File: src/rtl/hub75_stream_writer_pkg.sv
// hub75_stream_writer_pkg: shared state encoding for the HUB75 stream writer
package hub75_stream_writer_pkg;
  typedef enum logic [2:0] {IDLE, FILL, SWAP_WAIT, SWAP, STORE, FSWAP_WAIT, FSWAP} state_t;
endpackage

File: src/rtl/hub75_stream_writer.sv
// hub75_stream_writer: raster pixel stream to HUB75 frame buffer row writes, row swap/store and frame swap
module hub75_stream_writer
  import hub75_stream_writer_pkg::*;
#(
  parameter int N_BANKS = 2,
  parameter int N_ROWS = 32,
  parameter int N_COLS = 64,
  parameter int N_CHANS = 3,
  parameter int N_PLANES = 8,
  parameter int LOG_N_BANKS = $clog2(N_BANKS),
  parameter int LOG_N_ROWS = $clog2(N_ROWS),
  parameter int LOG_N_COLS = $clog2(N_COLS)
) (
  input  logic clk,
  input  logic rst,
  input  logic [N_CHANS*N_PLANES-1:0] in_data,
  input  logic in_sof,
  input  logic in_valid,
  output logic in_ready,
  output logic [LOG_N_BANKS-1:0] wr_bank_addr,
  output logic [LOG_N_ROWS-1:0] wr_row_addr,
  output logic wr_row_store,
  input  logic wr_row_rdy,
  output logic wr_row_swap,
  output logic [N_CHANS*N_PLANES-1:0] wr_data,
  output logic [LOG_N_COLS-1:0] wr_col_addr,
  output logic wr_en,
  output logic frame_swap,
  output logic err_sync
);
  localparam logic [LOG_N_COLS-1:0] X_LAST = LOG_N_COLS'(N_COLS - 1);
  localparam logic [LOG_N_ROWS-1:0] ROW_LAST = LOG_N_ROWS'(N_ROWS - 1);
  localparam logic [LOG_N_BANKS-1:0] BANK_LAST = LOG_N_BANKS'(N_BANKS - 1);
  state_t state, state_nxt;
  logic [LOG_N_COLS-1:0] x, col;
  logic [LOG_N_ROWS-1:0] row;
  logic [LOG_N_BANKS-1:0] bank;
  logic acc, wr_pix, last_col, last_line, at_origin, err_set;
  assign in_ready = state == IDLE || state == FILL;
  assign acc = in_valid & in_ready;
  assign wr_pix = acc & (state == FILL | in_sof);
  assign col = in_sof ? '0 : x;
  assign last_col = col == X_LAST;
  assign last_line = bank == BANK_LAST && row == ROW_LAST;
  assign at_origin = x == '0 && row == '0 && bank == '0;
  assign err_set = acc & (state == IDLE ? !in_sof : in_sof & !at_origin);
  assign wr_row_swap = state == SWAP;
  assign wr_row_store = state == STORE;
  assign frame_swap = state == FSWAP && wr_row_rdy;
  always_comb begin
    state_nxt = state;
    case (state)
      IDLE, FILL: if (wr_pix) state_nxt = last_col ? SWAP_WAIT : FILL;
      SWAP_WAIT: if (wr_row_rdy) state_nxt = SWAP;
      SWAP: state_nxt = STORE;
      STORE: state_nxt = last_line ? FSWAP_WAIT : FILL;
      FSWAP_WAIT: state_nxt = FSWAP;
      FSWAP: if (wr_row_rdy) state_nxt = IDLE;
      default: state_nxt = IDLE;
    endcase
  end
  always_ff @(posedge clk or posedge rst)
    if (rst) state <= IDLE;
    else state <= state_nxt;
  always_ff @(posedge clk or posedge rst) begin
    if (rst) begin
      x <= '0;
      row <= '0;
      bank <= '0;
      err_sync <= 1'b0;
      wr_bank_addr <= '0;
      wr_row_addr <= '0;
    end else begin
      err_sync <= err_sync | err_set;
      wr_bank_addr <= bank;
      wr_row_addr <= row;
      if (wr_pix) begin
        x <= last_col ? '0 : col + 1'b1;
        if (in_sof) begin
          row <= '0;
          bank <= '0;
        end
      end else if (state == STORE && !last_line) begin
        x <= '0;
        row <= row == ROW_LAST ? '0 : row + 1'b1;
        if (row == ROW_LAST) bank <= bank + 1'b1;
      end else if (frame_swap) begin
        row <= '0;
        bank <= '0;
      end
    end
  end
  always_ff @(posedge clk or posedge rst) begin
    if (rst) begin
      wr_en <= 1'b0;
      wr_col_addr <= '0;
      wr_data <= '0;
    end else begin
      wr_en <= wr_pix;
      if (wr_pix) begin
        wr_col_addr <= col;
        wr_data <= in_data;
      end
    end
  end
endmodule

File: config.mk
export PLATFORM = ihp-sg13g2
export DESIGN_NAME = hub75_stream_writer
export DESIGN_NICKNAME = d
export VERILOG_FILES = /design/src/rtl/hub75_stream_writer_pkg.sv /design/src/rtl/hub75_stream_writer.sv
export SDC_FILE = /design/constraint.sdc
export NUM_CORES = 1
export LEC_CHECK = 0
export BUFFER_PORTS_ARGS = -buffer_cell sg13g2_buf_2
export CORE_ASPECT_RATIO = 0.6
export CORE_MARGIN = 20
export CORE_UTILIZATION = 31
export CTS_BUF_LIST = sg13g2_buf_8
export CTS_CLUSTER_DIAMETER = 120
export DETAILED_ROUTE_END_ITERATION = 10
export PLACE_DENSITY = 0.53
export SYNTH_ARGS = -nofsm -noshare
export SYNTH_HDL_FRONTEND = slang
export SYNTH_SLANG_ARGS = --single-unit
File: constraint.sdc
create_clock -name clk -period 2.55 [get_ports clk]
set_clock_uncertainty 0.2 [all_clocks]
set_input_delay 0.3825 -clock clk [delete_from_list [all_inputs] [get_ports clk]]
set_output_delay 0.3825 -clock clk [all_outputs]
set_load 0.03 [all_outputs]
==> metrics.md, run 1 <==
| Metric | Value |
|---|---|
| DP HPWL | `~6500 µm` |
| Yosys reg bits | `between 50 and 60` |
| RR Startpoint | `state[1]` |
| Metal4 WL | `between 10 and 15 µm` |
| Worst setup EP type | `primary output` |
| Pwr Total | `a little under 2000 µW` |
| Worst Setup SP | `state[2]` |
| CP Launch Type | `register` |
| Largest net degree at the start of global routing | `9` |
| Min-Delay Startpoint | `bank` |
| CP arrival | `1.13 ns` |
| Initial antenna violation count | `0` |
| Htree depth | `3` |
| Max cap viols | `0` |
| F_max | `584 MHz` |
| Critical path fanouts, max | `8` |
| Setup Buffers After CTS | `0` |
| Core area | `12400 µm²` |
| Die area | `around 24000 µm²` |
| Core Rows | `22` |
| Root Buffer | `buf_8` |
| Fin nets | `around 320` |
| Synthesized area | `4140 µm²` |
| Pins over their fanout limit | `0` |
| Hold_ws | `0.0475 ns` |
| Worst vdd ir | `around 1.9 mV` |
| Max layer used | `Metal4` |
| Post-CTS Hold Fix Bufs | `0` |
| Metal3 wire len | `between 4000 and 5000 µm` |
| Mean post-synth cell area | `about 21 µm²` |
| DRC violations left | `0` |
| Period minus WS final | `between 1.5 and 2 ns` |
| Global-route wire length before repair | `about 12000 µm` |
| RSZ-0062 raised after global routing | `no` |
| Max-slew headroom | `0.879` |
| DIE HEIGHT | `130 µm` |
| Final Hold Vio Count | `0` |
| Final-report max-slew violation count | `0` |
| Reg clk slew, reported paths | `about 0.030 ns` |
| DRT Metal2 WL | `approximately 3500 µm` |
| Gate Count Post-Synth | `between 150 and 200` |
| Final GP Congestion | `approximately 0.54` |
| Storage cell area | `2600 µm²` |
| Share of the yosys chip area belonging to registers | `0.627` |
| TritonCTS clock tree | `done` |
| Detailed-routing iteration count for the pre-antenna-repair pass | `4` |
| GRT Resource Usage Total | `0.0461` |
| Final wirelength | `slightly above 8000 µm` |
| Yosys Warn Count | `1` |
| Area after DPL | `~4800 µm²` |
| DR WL/cell | `~28 µm` |
| Library cells used by synthesis | `25` |
| Iter 0 DRT Violations | `60` |
| Later-pin clock latency in the skew report | `between 0.15 and 0.2 ns` |
| Period utilisation layout | `0.672` |
| Leak | `roughly 0.49 µW` |
| IO Pins | `71` |
| Num Clock Sinks | `53` |
| Layout area overhead | `21.0%` |
| Number of diodes | `0` |
| WP data required | `1.97 ns` |
| Hold/Removal Path Class | `register to register` |
| Port bufs | `70` |
| Vias | `between 1500 and 2000` |
| Remaining global-route overflow | `0` |
| Setup Viol. Count Final | `0` |
| Starting Density | `0.334` |
| Slew @ Worst Pin | `between 0.3 and 0.4 ns` |
| Finished layout cell area | `~5000 µm²` |
| FILL cells | `~800` |
| CTS Buffer Depth | `2` |
| Antenna Nets Post-Route | `0` |
| Drt via density | `~5.8` |
| Multi-input combinational cell area | `between 1000 and 1500 µm²` |
| Setup tns final | `0 ns` |
| Die Width | `189 µm` |
| TritonCTS Buffers | `9` |
| WS Path Type | `register to primary output` |
| Share of cells above drive strength 1 | `0.297` |
| Power Dens Cells | `387 nW/µm²` |
| Post_cts resized | `0` |
| Vias in the first global route | `1900` |
| N_taps | `0` |
| Status | `completed` |
| Syn nets | `around 230` |
[worst paths after layout]
kind | to | slack (ns) | cells after the start
min reg2reg | wr_bank_addr | 0.05 | 0
max reg2reg | wr_data[10] | 0.92 | 7
max | wr_row_store | 0.84 | 5
min in group asynchronous | wr_data[16] | 0.26 | 2
min | wr_bank_addr | 0.05 | 0
max in group asynchronous | wr_col_addr[0] | 1.36 | 4
[cell type report]
class	count	share of cell area
inverters	8	0.00942
clock inverters	3	0.00326
multi-input cells	131	0.277
repair buffers	86	0.150
flip-flops and latches	53	0.518
clock buffers	9	0.0424
[critical path, stage by stage (launching register included)]
cell,delay (ns)
dfrbpq_1,0.19
buf_1,0.15
nor2b_1,0.20
nand2_2,0.15
inv_2,0.12
buf_2,0.15
[logic make-up (layout without fill, tap and decap cells)]
kind of cell           count (synthesis)  in the layout  share of synthesized area
flip-flops                            53             53                      0.627
AND/OR/NAND/NOR                       71             71                      0.147
multiplexers                          24             24                      0.105
AO/OA/AOI/OAI                         36             36                     0.0828
buffers and inverters                 14            106                     0.0377
[Yosys cell counts, drive strengths merged]
cell type	instances	area [µm²]
and4	1	16.3
a22oi	2	21.7
a21o	2	25.4
inv	8	47.2
nand4	2	21.8
a21oi	8	72.6
dfrbpq	53	2600
nand2b	5	45.4
nor3	6	54.4
o21ai	23	209
nor2	10	76.2
and2	2	18.1
nor2b	4	36.3
or2	4	38.1
nor4	3	32.7
nand3	8	72.6
buf	6	109
mux2	24	435
nand2	26	196
a221oi	1	14.5
[power by group]
group | switching (µW) | total, µW | internal, µW
clock | 197 | 461 | 263
combinational | 134 | 230 | 95.6
sequential | 32.9 | 1250 | 1210
total | 365 | 1940 | 1570
[state kept, by name, indices dropped and copies added, names as in the netlist]
name / flops
wr_data: 24
wr_col_addr: 6
x: 6
row: 5
wr_row_addr: 5
state: 3
bank: 1
err_sync: 1
wr_bank_addr: 1
wr_en: 1
[cell usage in the layout, fill, tap and decap left out]
| cell type | instances |
|---|---|
| buf_2 | 70 |
| dfrbpq_1 | 53 |
| mux2_1 | 24 |
| nand2_1 | 24 |
| o21ai_1 | 23 |
| buf_1 | 16 |
| inv_1 | 9 |
| nor2_1 | 9 |
| buf_8 | 9 |
| nand3_1 | 8 |
| a21oi_1 | 8 |
| nor3_1 | 6 |
| nand2b_1 | 5 |
| nor2b_1 | 4 |
| or2_1 | 3 |
| nor4_1 | 3 |
| and2_1 | 2 |
| nand2_2 | 2 |
| inv_2 | 2 |
| nand4_1 | 2 |
| a21o_1 | 2 |
| a22oi_1 | 2 |
| nor2_2 | 1 |
| and4_2 | 1 |
| a221oi_1 | 1 |
| or2_2 | 1 |
[through the flow]
| step | util | setup WS (ns) | instances |
|---|---|---|---|
| final | 0.405 | 0.838 | 290 |
| after global routing | 0.405 | 0.749 | 290 |
| after CTS | 0.405 | 0.825 | 290 |
| after detailed placement | 0.386 | 0.779 | 278 |
| after global placement | 0.386 | 0.841 | 278 |
| after floorplan | - | 0.832 | 198 |
[per-layer routing]
layer / track usage / up-vias
Metal3: 0.0922 / 8
Metal5: 0 / -
Metal1: - / 910
Metal4: 0 / 0
Metal2: 0.0913 / 771
Note: power is estimated with default switching activity, not from simulation.
==> run 2, diff against run 1 <==
Clock period 2.55 ns to 1.6 ns, I/O delays scaled along.
==> run 2 against run 1 <==
Count of clock-buffer cells in the layout unchanged. Via count increased by 3.5%. Sequential share of layout area decreased by 1.7 points. Worst hold slack improved by 0.0011 ns. Cell count grew 4.1%. Register-to-register slack worse by 0.70 ns. Die area stayed put. Core utilization up 1.4 points.
==> metrics.md, run 2 (synthesis results as in run 1) <==
| Metric | Value |
|---|---|
| Top cell family by delay on the critical path | `buffers and inverters (unchanged)` |
| CTS Buffer Depth | `2 (unchanged)` |
| Port bufs | `70 (unchanged)` |
| F_max | `688 MHz` |
| FF-to-FF setup slack | `0.22 ns (was 0.92 ns)` |
| Critical path fanouts, max | `6 (was 8)` |
| Final-report max-slew violation count | `0 (unchanged)` |
| Antenna Nets Post-Route | `0 (unchanged)` |
| Dpl ws | `0.236 ns (was 0.779 ns)` |
| WP data required | `1.16 ns (was 1.97 ns)` |
| Worst setup EP type | `primary output (unchanged)` |
| Later-pin clock latency in the skew report | `0.17 ns (was 0.18 ns)` |
| Worst vdd ir | `5.11 mV (was 1.91 mV)` |
| WS Path Type | `register to primary output (unchanged)` |
| DR WL/cell | `27.6 µm (was 28.2 µm)` |
| Leak | `0.478 µW (was 0.485 µW)` |
| Post-CTS Hold Fix Bufs | `0 (unchanged)` |
| Power Dens Cells | `601 nW/µm² (was 387 nW/µm²)` |
| DRC violations left | `0 (unchanged)` |
| Slowest Stage Delay on Critical Path | `0.23 ns (was 0.20 ns)` |
| Biggest register | `wr_data (unchanged)` |
| Final wirelength | `8340 µm (was 8170 µm)` |
| Starting Density | `0.334 (unchanged)` |
| Max cap viols | `0 (unchanged)` |
| Htree depth | `3 (unchanged)` |
| RR Startpoint | `state[1] (unchanged)` |
| Final GP Congestion | `0.526 (was 0.537)` |
| Die area | `24500 µm² (unchanged)` |
| Global-route wire length before repair | `12900 µm (was 12400 µm)` |
| Num Clock Sinks | `53 (unchanged)` |
| Number of diodes | `0 (unchanged)` |
| Most common cell after layout, fill and taps aside | `buf_2 (unchanged)` |
| DIE HEIGHT | `130 µm (unchanged)` |
| Metal3 Use GR | `0.0946 (was 0.0922)` |
| Detailed-routing iteration count for the pre-antenna-repair pass | `4 (unchanged)` |
| TritonCTS clock tree | `done (unchanged)` |
| N_taps | `0 (unchanged)` |
| Core Rows | `22 (unchanged)` |
| Most frequent cells in the layout | `buf_2 (72), dfrbpq_1 (53), mux2_1 (24), nand2_1 (24), o21ai_1 (23) (was buf_2 (70), dfrbpq_1 (53), mux2_1 (24), nand2_1 (24), o21ai_1 (23))` |
| Setup Buffers After CTS | `0 (unchanged)` |
| Hold EP | `wr_bank_addr (unchanged)` |
| Core area | `12400 µm² (unchanged)` |
| Register-to-Register Path Depth | `7 (unchanged)` |
| Period minus WS final | `roughly 1.5 ns` |
| Pins over their fanout limit | `0 (unchanged)` |
| Vias | `1748 (was 1689)` |
| Crit-path slowest cell | `dfrbpq_1 (was nor2b_1)` |
| Area after DPL | `4950 µm² (was 4780 µm²)` |
| WHS Path Cells | `0 (unchanged)` |
| Largest net degree at the start of global routing | `9 (unchanged)` |
| Setup tns final | `0 ns (unchanged)` |
| Metal4 Usage GRT | `0 (unchanged)` |
| CP arrival | `1.01 ns (was 1.13 ns)` |
| Hold/Removal Path Class | `register to register (unchanged)` |
| Post_cts resized | `0 (unchanged)` |
| GRT Metal2 Usage | `0.0951 (was 0.0913)` |
| Setup Viol. Count Final | `0 (unchanged)` |
| RSZ-0062 raised after global routing | `no (unchanged)` |
| CP cell instances | `nor2b_1 -> nand2_2 -> inv_2 -> buf_1 -> buf_2 (was buf_1 -> nor2b_1 -> nand2_2 -> inv_2 -> buf_2)` |
| Vias in the first global route | `1977 (was 1900)` |
| Root Buffer | `buf_8 (unchanged)` |
| GRT Resource Usage Total | `0.0476 (was 0.0461)` |
| Final Hold Vio Count | `0 (unchanged)` |
| Drt via density | `5.79 (was 5.82)` |
| IO Pins | `71 (unchanged)` |
| Share of cells above drive strength 1 | `0.311 (was 0.297)` |
| Min-Delay Startpoint | `bank (unchanged)` |
| Max reg flops | `24 (unchanged)` |
| DP HPWL | `6650 µm (was 6500 µm)` |
| Final WS setup | `0.146 ns (was 0.838 ns)` |
| Top flop regs | `wr_data x24, wr_col_addr x6, x x6 (unchanged)` |
| Fin nets | `330 (was 318)` |
| CP Launch Type | `register (unchanged)` |
| Status | `completed (unchanged)` |
| Die Width | `189 µm (unchanged)` |
| Layout area overhead | `25.2% (was 21.0%)` |
| Slew @ Worst Pin | `0.268 ns (was 0.305 ns)` |
| TritonCTS Buffers | `9 (unchanged)` |
| Bufs and invs on worst path | `3 (unchanged)` |
| Finished layout cell area | `5180 µm² (was 5010 µm²)` |
| Initial antenna violation count | `0 (unchanged)` |
| Remaining global-route overflow | `0 (unchanged)` |
| Worst r2r dst | `wr_data[6] (was wr_data[10])` |
| Reg clk slew, reported paths | `0.03 ns (about the same)` |
| Period utilisation layout | `0.909` |
| Max-slew headroom | `0.893 (was 0.879)` |
| GR peak layer | `Metal2 (was Metal3)` |
| Iter 0 DRT Violations | `60 (unchanged)` |
run 2: worst max path at each step:
stage               startpoint      endpoint  slack (ns)  cells after the start
finish                state[2]  wr_row_store        0.15                      5
global route          state[2]  wr_row_store        0.07                      5
floorplan                  rst          bank        0.02                      1
detailed placement    state[2]    wr_data[1]        0.24                      7
global placement      state[1]   wr_data[15]        0.25                      7
CTS                   state[2]  wr_row_store        0.13                      5
run 2: stage by stage:
stage               instances  hold WS (ns)  power [µW]  utilization
floorplan                 198        0.0200        2230            -
global placement          290        0.0466        2400        0.400
detailed placement        290        0.0470        2400        0.400
CTS                       302        0.0397        3150        0.419
global route              302        0.0388        3220        0.419
finish                    302        0.0485        3110        0.419
run 2: power by group:
group          internal [µW]  switching, µW  total (µW)
combinational            172            227         399
clock                    420            315         736
sequential              1930           44.8        1980
total                   2530            587        3110
run 2: layer usage:
metal,wire [µm],vias to the layer above
Metal3,4650,2
Metal2,3690,805
Metal4,5,0
Metal5,0,-
Metal1,-,941
run 2: final cells by class:
type                       count  area, µm²
timing repair buffer          98        922
fill                         768       7190
sequential                    53       2600
clock inverter                 3       16.3
multi-input combinational    131       1390
inverter                       8       47.2
clock buffer                   9        212
